==> src/rtl/bcd_display_scan_if.sv <==
// Converter-side bus of the multiplexed 7-segment scanner: BCD word and strobes in, display pins out.
interface bcd_display_scan_if #(
    parameter int NIBBLES = 10
);
    localparam int IW = (NIBBLES > 1) ? $clog2(NIBBLES) : 1;

    logic [NIBBLES*4-1:0] bcd;
    logic                 load;
    logic                 blank_lz;
    logic [6:0]           seg;
    logic [NIBBLES-1:0]   an;
    logic [IW-1:0]        scan_idx;
    logic                 busy_tick;

    modport master (
        output bcd, load, blank_lz,
        input  seg, an, scan_idx, busy_tick
    );

    modport slave (
        input  bcd, load, blank_lz,
        output seg, an, scan_idx, busy_tick
    );
endinterface

==> src/rtl/bcd_display_scan.sv <==
// Captures a packed BCD word and time-multiplexes it onto a 7-segment display,
// one digit per SCAN_DIV cycles, with leading-zero blanking and dashes for invalid nibbles.
module bcd_display_scan #(
    parameter int NIBBLES        = 10,
    parameter int SCAN_DIV       = 100000,
    parameter int SEG_ACTIVE_LOW = 1
) (
    input  logic              clk,
    input  logic              rst,
    bcd_display_scan_if.slave bus
);
    localparam int IW = (NIBBLES > 1) ? $clog2(NIBBLES) : 1;
    localparam int PW = (SCAN_DIV > 1) ? $clog2(SCAN_DIV) : 1;
    localparam logic POL = (SEG_ACTIVE_LOW != 0);
    localparam logic [6:0]         SEG_OFF = {7{POL}};
    localparam logic [NIBBLES-1:0] AN_OFF  = {NIBBLES{POL}};

    logic [NIBBLES*4-1:0] r_cap;
    logic [PW-1:0]        r_pre;
    logic [IW-1:0]        r_idx;
    logic                 r_tick;
    logic [6:0]           r_seg;
    logic [NIBBLES-1:0]   r_an;

    logic                 w_tc;
    logic [IW-1:0]        w_idx_nxt;
    logic [NIBBLES-1:0]   w_hi_zero;
    logic [3:0]           w_nib;
    logic                 w_hz;
    logic                 w_blank;
    logic [6:0]           w_dec;
    logic [NIBBLES-1:0]   w_onehot;

    function automatic logic [6:0] f_decode(input logic [3:0] n);
        case (n)
            4'd0:    f_decode = 7'b0111111;
            4'd1:    f_decode = 7'b0000110;
            4'd2:    f_decode = 7'b1011011;
            4'd3:    f_decode = 7'b1001111;
            4'd4:    f_decode = 7'b1100110;
            4'd5:    f_decode = 7'b1101101;
            4'd6:    f_decode = 7'b1111101;
            4'd7:    f_decode = 7'b0000111;
            4'd8:    f_decode = 7'b1111111;
            4'd9:    f_decode = 7'b1101111;
            default: f_decode = 7'b1000000;
        endcase
    endfunction

    assign w_tc      = (r_pre == PW'(SCAN_DIV - 1));
    assign w_idx_nxt = (r_idx == IW'(NIBBLES - 1)) ? '0 : r_idx + 1'b1;

    // w_hi_zero[k]: nibbles k..NIBBLES-1 are all zero (invalid codes are non-zero by construction)
    genvar k;
    generate
        for (k = 0; k < NIBBLES; k++) begin : g_hz
            assign w_hi_zero[k] = (r_cap[NIBBLES*4-1:4*k] == '0);
        end
    endgenerate

    always_comb begin
        w_nib = 4'd0;
        w_hz  = 1'b0;
        for (int i = 0; i < NIBBLES; i++) begin
            if (r_idx == IW'(i)) begin
                w_nib = r_cap[4*i +: 4];
                w_hz  = w_hi_zero[i];
            end
        end
    end

    assign w_blank  = bus.blank_lz && (r_idx != '0) && w_hz;
    assign w_dec    = f_decode(w_nib);
    assign w_onehot = NIBBLES'(1) << r_idx;

    always_ff @(posedge clk) begin
        if (rst) begin
            r_cap  <= '0;
            r_pre  <= '0;
            r_idx  <= '0;
            r_tick <= 1'b0;
            r_seg  <= SEG_OFF;
            r_an   <= AN_OFF;
        end else begin
            if (bus.load)
                r_cap <= bus.bcd;
            r_pre  <= w_tc ? '0 : r_pre + 1'b1;
            r_tick <= w_tc;
            if (w_tc)
                r_idx <= w_idx_nxt;
            // Output stage looks at the pre-edge state, giving one cycle of latency
            r_seg <= w_blank ? SEG_OFF : (w_dec ^ SEG_OFF);
            r_an  <= w_blank ? AN_OFF  : (w_onehot ^ AN_OFF);
        end
    end

    assign bus.seg       = r_seg;
    assign bus.an        = r_an;
    assign bus.scan_idx  = r_idx;
    assign bus.busy_tick = r_tick;
endmodule

==> src/flat_wrapper.sv <==
// flat-port wrapper written by rule: the top's interface ports become plain ports
module bcd_display_scan_flat 
#(
    parameter int NIBBLES        = 10,
    parameter int SCAN_DIV       = 100000,
    parameter int SEG_ACTIVE_LOW = 1
)
  (clk, rst, bus_bcd, bus_load, bus_blank_lz, bus_seg, bus_an, bus_scan_idx, bus_busy_tick);
  bcd_display_scan_if #(.NIBBLES(NIBBLES)) bus_i ();
  input  logic clk;
  input  logic rst;
  input wire logic [$bits(bus_i.bcd)-1:0] bus_bcd;
  input wire logic [$bits(bus_i.load)-1:0] bus_load;
  input wire logic [$bits(bus_i.blank_lz)-1:0] bus_blank_lz;
  output wire logic [$bits(bus_i.seg)-1:0] bus_seg;
  output wire logic [$bits(bus_i.an)-1:0] bus_an;
  output wire logic [$bits(bus_i.scan_idx)-1:0] bus_scan_idx;
  output wire logic [$bits(bus_i.busy_tick)-1:0] bus_busy_tick;
  assign bus_i.bcd = bus_bcd;
  assign bus_i.load = bus_load;
  assign bus_i.blank_lz = bus_blank_lz;
  assign bus_seg = bus_i.seg;
  assign bus_an = bus_i.an;
  assign bus_scan_idx = bus_i.scan_idx;
  assign bus_busy_tick = bus_i.busy_tick;
  bcd_display_scan #(.NIBBLES(NIBBLES), .SCAN_DIV(SCAN_DIV), .SEG_ACTIVE_LOW(SEG_ACTIVE_LOW)) u_core (.clk(clk), .rst(rst), .bus(bus_i));
endmodule
==> config.mk <==
export PLATFORM = asap7
export DESIGN_NAME = bcd_display_scan_flat
export DESIGN_NICKNAME = d
export VERILOG_FILES = /design/src/rtl/bcd_display_scan_if.sv /design/src/rtl/bcd_display_scan.sv /design/src/flat_wrapper.sv
export SDC_FILE = /design/constraint.sdc
export NUM_CORES = 1
export LEC_CHECK = 0
export BUFFER_PORTS_ARGS = -buffer_cell BUFx2_ASAP7_75t_R
export CAP_MARGIN = 10
export CELL_PAD_IN_SITES_DETAIL_PLACEMENT = 0
export CELL_PAD_IN_SITES_GLOBAL_PLACEMENT = 1
export CORE_MARGIN = 1
export CORE_UTILIZATION = 41
export CORNER = TC
export DETAILED_ROUTE_END_ITERATION = 6
export GPL_TIMING_DRIVEN = 1
export HOLD_SLACK_MARGIN = 6.0
export PLACE_DENSITY_LB_ADDON = 0.1
export SLEW_MARGIN = 20
export SYNTH_ARGS = -nofsm -noshare
export SYNTH_HDL_FRONTEND = slang
export SYNTH_SLANG_ARGS = --single-unit
export TNS_END_PERCENT = 30
==> constraint.sdc <==
# times in ps, capacitances in fF
create_clock -name clk -period 350 [get_ports clk]
set_input_delay 52.5 -clock clk [delete_from_list [all_inputs] [get_ports clk]]
set_output_delay 52.5 -clock clk [all_outputs]
set_load 2 [all_outputs]
==> Word level (Yosys, flattened, before mapping) <==
Memory sizes are Yosys's and may differ from the RTL's.
Index checks and enable logic that the tools add are counted.
W data, S select, Z words.
{ "totals": {"regBits": 79, "mem_bits_ro": 112, "inputBits": 44, "out_inout_bits": 22, "word_cells": 59, "memories": 1} }
{ "op_classes": {"add_sub_neg": 2, "eq_ne": 10, "shift": 1, "muxes": 21, "n_bitwise": 2, "n_reduce_logical": 16} }
{ "mem_list": {"columns": ["memory", "words", "width", "rd", "rd_ports_with_merged_regs", "wr", "line_no", "source"], "rows": [
  ["(name not given)", 16, 7, 1, 0, 0, "bcd_display_scan.sv:35", "case (n)"]
]} }
{ "ops": {"columns": ["cell", "n"], "rows": [
  ["$mux W4", 11],
  ["$logic_not A40 Y1", 1],
  ["$logic_not A36 Y1", 1],
  ["$logic_not A32 Y1", 1],
  ["$logic_not A28 Y1", 1],
  ["$logic_not A24 Y1", 1],
  ["$logic_not A20 Y1", 1],
  ["$add A17 B1 Y17 const B", 1],
  ["$eq A17 B17 Y1 const B", 1],
  ["$eq A4 B3 Y1 const B", 4],
  ["$logic_not A16 Y1", 1],
  ["$logic_not A12 Y1", 1],
  ["$mux W1", 10],
  ["$not A10 Y10", 1],
  ["$shl A1 B4 Y10 const A", 1],
  ["$eq A4 B2 Y1 const B", 2],
  ["$eq A4 B4 Y1 const B", 2],
  ["$logic_not A4 Y1", 2],
  ["$logic_not A8 Y1", 1],
  ["$not A7 Y7", 1],
  ["$add A4 B1 Y4 const B", 1],
  ["$eq A4 B1 Y1 const B", 1],
  ["$reduce_bool A4 Y1", 1],
  ["$reduce_or A2 Y1", 2],
  ["$logic_and A1 B1 Y1", 2]
]} }

==> Logic depth before layout (Yosys ltp) <==
Gate-level depths: netlist of run 1.
{ "logic_depth": {"word_depth": 13, "mapped_depth": 9, "depth_no_buf": 7} }

==> Worst setup path before layout of run 1 <==
Ideal clock, no wire load.
{ "synth_timing": {"path_type": "flip-flop to flip-flop", "startpoint": "register u_core.r_pre[0]", "endpoint": "register u_core.r_pre[16]", "setup_time_ps": 15.0, "t_arrival_ps": 371.6, "required_time_ps": 335.0, "path_slack_ps": -36.6, "path_stages_with_launch": 9, "path_buffers": 1, "synth_period_minus_slack_ps": 386.6, "path_cell_list": "DFFHQNx1 OR5x1 BUFx3 OR5x1 OR3x1 OR4x1 OR3x1 XOR2x2 AND2x4"} }
{ "synth_via": {"elab_chain_len": 2, "elab_cells_between_ends": 3, "classes_between": "add/sub: 1; eq/ne: 1; reduce/logical: 1"} }
{ "synth_lines": {"columns": ["item", "line_no", "source"], "rows": [
  ["from (decl)", "bcd_display_scan.sv:19", "logic [PW-1:0] r_pre;"],
  ["from (signal assigned)", "bcd_display_scan.sv:87", "r_pre <= w_tc ? '0 : r_pre + 1'b1;"],
  ["parallel branches: the longest is 2 deep, another holds $add A17 B1 Y17", null, null]
]} }
Parallel ways; which one is timed is not known.
A chain may end at the register's enable or synchronous reset.

==> Final worst setup path of run 1 <==
{ "layout_timing": {"startpoint": "register u_core.r_pre[4]", "endpoint": "register u_core.r_pre[16]"} }
Same word-level chain as after synthesis.

==> run metrics, run 1 <==
status=completed; post-layout util=49.0%; Final Critical Period=334 ps; design area=63.9 um2; critical path endpoint category=flip-flop; Die X=13.6 um; Worst EP required=403 ps; count of input and output buffers=65; Hold Crit Depth=2; core area=130 um2; CP max-delay cell=DFFHQNx1; Antenna Nets Post-Route=0; Initial DRC Count=103; CP top delay family=simple AND/OR/NAND/NOR gates; most frequent cells in the layout=DFFHQNx1, BUFx2, NAND2x1; WHS=17.4 ps; RSZ-0062 raised after global routing=false; Slew headroom=62.6%; most common cell after layout, fill and taps aside=DFFHQNx1; cell depth of the worst flop-to-flop path=7; adder-cell share of the synthesized area=0%; cells after synthesis=423; FF-to-FF End=u_core.r_pre[16]; CP bufs+invs=0; Seq/Total Area, Yosys=42.1%; worst-path cell chain=OR5x1 > OR5x1 > OR3x1 > OR4x1 > OR3x1 > XOR2x2 > AND2x4; WL/cell=1.86 um; DRC Markers=0; largest family of logic cells by synthesized area=simple AND/OR/NAND/NOR gates; Post-DP Area=61.9 um2; Num CTS Buffers=9; kind of critical path=flip-flop to flip-flop; largest net degree at the start of global routing=81; Arr. time, crit path=386 ps; number of global-route vias before repair=3,693; die height=13.6 um; layout cell share with drive strength beyond 1=38.7%; fmax=3.00 GHz; fin crit share=95.3%; mapped cell area=54.7 um2; post-synth net total=467; Worst path max stage delay=60 ps; global-route wire length before repair=1.71 mm; nets=536; P_leak=0.0580 uW; final hold vios=0; XOR/XNOR Fraction of Synth Area=2.05%; row count=42; Post-Route WL=1.08 mm; clk buf depth=2; CP Launch Type=flip-flop; Root Buffer=BUFx4; antenna cell count=0; min-delay src=bus_bcd[2]; TritonCTS clock tree=built; clock skew=3.65 ps; Slew Limit Fails=0; later-pin clock latency in the skew report=64 ps; worst hold endpoint=u_core.r_cap[2]; Max Cap Viol=0; Synth Warn #=1; First-pass DRT Iterations=4; remaining global-route overflow=0; post-synthesis compound-gate area fraction=18.8%; worst hold-check path type=input pin to flip-flop; gp weighted congestion=0.577; IO Pins=66; Yosys reg bits=79; Sinks on Clock Net=79; gr usage total=7.41%; DP HPWL=824 um; syn avg cell area=0.129 um2; PwrDens=8530 nW/um2; clock-pin slew of the registers on the worst-case setup and hold paths=24 ps; reg-to-reg slack, setup=16 ps; Worst Max-Slew Pin Slew=120 ps; Unique masters post-synth=27; H-tree levels=3; DIE AREA=184 um2; Sum Neg Setup Slack=0 ps; Final setup viols=0; crit-path max FO=2; initial core utilization=42.0%; via count=3,927; Max VDD drop=2.85 mV; post-synthesis simple-gate area fraction=30.3%; r2r startpoint=u_core.r_pre[4]; postcts setup bufs=0; Area Growth Syn to Fin=16.8%; Vias/cell=6.77
## per-layer routing
layer,vias up,global-route usage (%),wire length (um)
M1,1629,-,-
M2,2092,16.5,462
M3,169,13.6,493
M4,37,3.09,82
M5,0,3.39,43
M6,0,0,0
M7,-,0,0
## through the flow
step	setup WS, ps	power [uW]	cells
after floorplan	-27.0	349	423
after global placement	21.3	366	564
after detailed placement	19.1	366	564
after CTS	16.5	548	580
after global routing	6.15	560	580
final	16.5	545	580
## timing repair
action | in CTS | in global routing
gates resized for setup | 0 | 0
endpoints found under the hold margin | 1 | 0
hold buffers | 1 | 0
## cell families (layout without fill, tap and decap cells)
| logic type | count (synthesis) | count (layout) |
|---|---|---|
| AND/OR/NAND/NOR | 181 | 181 |
| flip-flops | 79 | 79 |
| buffers and inverters | 64 | 137 |
| AO/OA/AOI/OAI | 92 | 92 |
| XOR/XNOR | 7 | 7 |
## Yosys cell counts
cell type	instances	area share, %
AND3x1	22	3.5
DFFHQNx1	79	42
OA21x2	6	1.1
AND2x4	1	0.27
AO31x2	1	0.43
OR2x2	7	1.1
NAND2x1	63	10
OR5x1	3	0.64
OA211x2	48	10
OA33x2	1	0.27
OA22x2	2	0.53
AO21x1	19	3.0
INVx1	33	2.6
OR4x1	19	3.5
OAI21x1	5	1.1
BUFx3	1	0.16
NOR3x1	1	0.29
AND2x2	14	2.2
OR3x1	30	4.8
AO32x1	4	0.85
AND4x1	12	2.2
XNOR2x2	4	1.2
BUFx2	30	4.0
AOI21x1	6	1.3
NOR2x1	7	1.1
AND5x1	2	0.43
XOR2x2	3	0.88
## where the power goes
part / total [uW] / internal (uW) / switching (uW)
Sequential: 290 / 279 / 10.9
Clock: 190 / 101 / 89.1
Combinational: 65.6 / 37.1 / 28.5
Total: 545 / 417 / 128
## flip-flops by register name (all words and copies together), names as in the netlist
signal                flops
u_core.bus.scan_idx       4
u_core.r_pre             17
u_core.bus.busy_tick      1
u_core.bus.an            10
u_core.r_cap             40
u_core.bus.seg            7
## worst max-delay path by stage
stage,from,cells after the start,endpoint
floorplan,u_core.r_pre[0],8,u_core.r_pre[16]
global placement,u_core.r_pre[4],7,u_core.r_pre[16]
detailed placement,u_core.r_pre[4],7,u_core.r_pre[16]
CTS,u_core.r_pre[4],7,u_core.r_pre[16]
global route,u_core.bus.scan_idx[1],7,u_core.bus.seg[3]
finish,u_core.r_pre[4],7,u_core.r_pre[16]
## area by class of cell
type	count	area [um2]
clock buffer	14	1.87
tap	84	2.45
sequential	79	23.0
timing repair buffer	89	7.06
multi-input combinational	280	28.0
clock inverter	1	0.0729
inverter	33	1.46
fill	691	66.5
## worst reg2reg max path, stage delays in order, from the launching register on
cell and delay, ps:
DFFHQNx1 60, OR5x1 53, OR5x1 44, OR3x1 33
OR4x1 42, OR3x1 36, XOR2x2 36, AND2x4 18
Power figures use the tool's default switching activity.
==> run 2: changes to the inputs <==
CELL_PAD_IN_SITES_DETAIL_PLACEMENT = 1   (was 0)
==> run metrics, run 2 (synthesized netlist as in run 1, its figures left out) <==
status=completed; clk buf depth=2; Final setup viols=0; Worst Max-Slew Pin Slew=119 ps; H-tree levels=3; RSZ-0062 raised after global routing=false; IO Pins=66; global-route wire length before repair=1.80 mm; M4 WL=72 um; Register Area=23.0 um2; gr usage total=7.76%; nets=536; DIE AREA=184 um2; max FFs per register=40; row count=42; Initial DRC Count=77; Max Cap Viol=0; wire length on M3=513 um; core area=130 um2; DRC Markers=0; Die X=13.6 um; Fill cells=892; remaining global-route overflow=0; Root Buffer=BUFx4; Slew Limit Fails=0; postcts setup bufs=0; Sum Neg Setup Slack=0 ps; Reg with most FFs=u_core.r_cap; Post-Route WL=1.11 mm; Area Growth Syn to Fin=16.6%; die height=13.6 um; Slew headroom=63.0%; wl on M2=482 um; antenna cell count=0; P_leak=0.0578 uW; clock-pin slew of the registers on the worst-case setup and hold paths=24 ps; First-pass DRT Iterations=4; fin crit share=95.2%; CP Launch Type=flip-flop; fmax=3.00 GHz; Num CTS Buffers=9; via count=3,920; most frequent cells in the layout=DFFHQNx1, BUFx2, NAND2x1; most common cell after layout, fill and taps aside=DFFHQNx1; final hold vios=0; Sinks on Clock Net=79; area of the multi-input gates=28.0 um2; CP Launch Point=u_core.r_pre[4]; Antenna Nets Post-Route=0; initial core utilization=42.0%; DP HPWL=866 um; Arr. time, crit path=387 ps; count of input and output buffers=65; largest net degree at the start of global routing=81; TritonCTS clock tree=built; later-pin clock latency in the skew report=65 ps; kind of critical path=flip-flop to flip-flop; Worst EP required=404 ps; clock skew=5.27 ps; r2r startpoint=u_core.r_pre[4]; Vias/cell=6.75; min-delay src=bus_bcd[19]; Final Critical Period=333 ps; Max VDD drop=2.88 mV; crit-path max FO=2; number of global-route vias before repair=3,796; PwrDens=8370 nW/um2; worst hold-check path type=input pin to flip-flop; WL/cell=1.91 um; layout cell share with drive strength beyond 1=38.8%; Power, Total=534 uW; gp weighted congestion=0.577; critical path endpoint category=flip-flop
## run 2: repair_timing
action,4_1_cts,5_1_grt
hold endpoints to repair,2,0
resized for setup,0,0
hold buffers,1,0
## run 2: area by class of cell
| class | instances | share of cell area [%] |
|---|---|---|
| Sequential cell | 79 | 36.1 |
| Inverter | 33 | 2.29 |
| Clock inverter | 4 | 0.457 |
| Tap cell | 84 | 3.84 |
| Multi-Input combinational cell | 280 | 43.9 |
| Timing Repair Buffer | 89 | 11.1 |
| Clock buffer | 12 | 2.40 |
## run 2: final timing paths
path                 endpoint  slack, ps  cells after the start
max          u_core.r_pre[16]         17                      7
min          u_core.r_cap[19]         17                      2
max reg2reg  u_core.r_pre[16]         17                      7
min reg2reg   u_core.r_pre[4]         65                      2
## run 2: power by group
group | switching (uW) | internal, uW
Sequential | 10.8 | 279
Clock | 92.4 | 86.5
Combinational | 28.6 | 37.1
Total | 132 | 402
## run 2: stage by stage
stage,worst slack [ps],hold WS (ps),cell area [um2],utilization [%],instances
4_1_cts,17.5,13.3,63.8,48.9,581
6_report,16.8,16.8,63.8,48.9,581
5_1_grt,7.00,10.9,63.8,48.9,581
2_1_floorplan,-27.0,64.1,54.7,-,423
3_5_place_dp,19.1,66.0,61.9,47.5,564
3_3_place_gp,21.3,64.9,61.9,47.5,564
## run 2: worst max-delay path: stages, from the launching register on
cell and delay, ps:
DFFHQNx1 59, OR5x1 53, OR5x1 44, OR3x1 34
OR4x1 43, OR3x1 36, XOR2x2 37, AND2x4 18
## run 2: per-layer routing
metal  global-route usage (%)  vias up  share of wire, %
M7                          0        -                 0
M6                          0        0                 0
M5                       3.49        0               3.9
M4                       2.69       40               6.5
M3                       14.2      156                46
M2                       17.8     2094                43
M1                          -     1630                 -
==> run 3: changes to the inputs <==
CORE_UTILIZATION = 45   (was 41)
REMOVE_ABC_BUFFERS = 1   (was not set)
SLEW_MARGIN = 0   (was 20)
clock period = 430 ps   (was 350 ps; I/O delays follow)
==> run metrics, run 3 (synthesized netlist as in run 1, its figures left out) <==
max FFs per register=40; critical path endpoint category=flip-flop; Final Critical Period=406 ps; most frequent cells in the layout=DFFHQNx1, BUFx2, NAND2x1; layout cell share with drive strength beyond 1=36.8%; DIE AREA=170 um2; PwrDens=6720 nW/um2; Sinks on Clock Net=79; gp weighted congestion=0.574; IO Pins=66; Die X=13.0 um; clock skew=4.90 ps; Final setup viols=0; wire length on M3=537 um; Arr. time, crit path=464 ps; die height=13.0 um; Slew Limit Fails=0; # resized after CTS=0; Post-CTS Hold Buffers=0; Fill cells=834; initial core utilization=46.2%; Vias/cell=7.01; M4 WL=85 um; TritonCTS clock tree=built; later-pin clock latency in the skew report=63 ps; row count=40; WL/cell=1.99 um; Num CTS Buffers=9; DRC Markers=0; wl on M2=454 um; antenna cell count=0; Worst Max-Slew Pin Slew=142 ps; CP Launch Type=flip-flop; Reg with most FFs=u_core.r_cap; Antenna Nets Post-Route=0; status=completed; count of input and output buffers=65; Post-Route WL=1.12 mm; Max Cap Viol=0; Area Growth Syn to Fin=13.5%; most common cell after layout, fill and taps aside=DFFHQNx1; RSZ-0062 raised after global routing=false; Root Buffer=BUFx4; gr usage total=8.24%; clk buf depth=2; global-route wire length before repair=1.79 mm; number of global-route vias before repair=3,905; Post-DP Area=60.6 um2; First-pass DRT Iterations=4; DP HPWL=855 um; remaining global-route overflow=0; via count=3,935; H-tree levels=3; Slew headroom=55.6%; final hold vios=0; kind of critical path=flip-flop to flip-flop; Max VDD drop=3.11 mV; fin crit share=94.5%; crit-path max FO=16; Sum Neg Setup Slack=0 ps; clock-pin slew of the registers on the worst-case setup and hold paths=25 ps; design area=62.1 um2; worst hold-check path type=input pin to flip-flop; P_leak=0.0545 uW; Worst EP required=488 ps; fmax=2.46 GHz; Initial DRC Count=148; core area=118 um2; postcts setup bufs=0; largest net degree at the start of global routing=36; uppermost layer routed=M5; nets=522
==> run 3: per-stage QoR <==
stage | hold slack [ps] | cells | setup WS (ps) | power, uW | util, %
finish | 20.5 | 561 | 23.7 | 417 | 52.5
global route | 17.8 | 561 | 12.4 | 429 | 52.5
CTS | 18.7 | 561 | 32.7 | 420 | 52.5
detailed placement | 66.2 | 547 | 38.3 | 297 | 51.2
global placement | 66.6 | 547 | 50.8 | 297 | 51.2
floorplan | 59.2 | 392 | -0.632 | 283 | -
==> run 3: cell type report <==
type                            instances  area (um2)  share of cell area (%)
Multi-Input combinational cell        280        28.0                    45.1
Timing Repair Buffer                   75        5.79                    9.32
Sequential cell                        79        23.0                    37.1
Inverter                               33        1.46                    2.35
Tap cell                               80        2.33                    3.76
Clock buffer                           14        1.50                    2.42
==> run 3: worst paths after layout <==
path	slack, ps	start	end	cells past startpoint
worst max register to register	24	u_core.bus.scan_idx[2]	u_core.bus.seg[3]	7
worst max-delay path	24	u_core.bus.scan_idx[2]	u_core.bus.seg[3]	7
worst min-delay path	21	rst	u_core.bus.scan_idx[3]	2
worst min register to register	67	u_core.r_pre[4]	u_core.r_pre[4]	2
==> run 3: critical path, cell delays in order (launching register included) <==
cell and delay (ps):
DFFHQNx1 84, INVx1 68, NAND2x1 71, AO21x1 29, AND5x1 58, AND3x1 38
OAI21x1 19, OR3x1 31
==> run 3: power breakdown <==
part,switching [uW],internal (uW),leakage (uW)
sequential,9.19,227,0.0176
clock,68.6,60.4,0.00179
combinational,22.8,29.3,0.0351
total,101,317,0.0545
==> run 3: per-layer routing <==
layer | vias up | GRT usage (%)
M2 | 2137 | 18.6
M7 | - | 0
M3 | 156 | 16.2
M4 | 42 | 3.09
M1 | 1600 | -
M6 | 0 | 0
M5 | 0 | 2.42
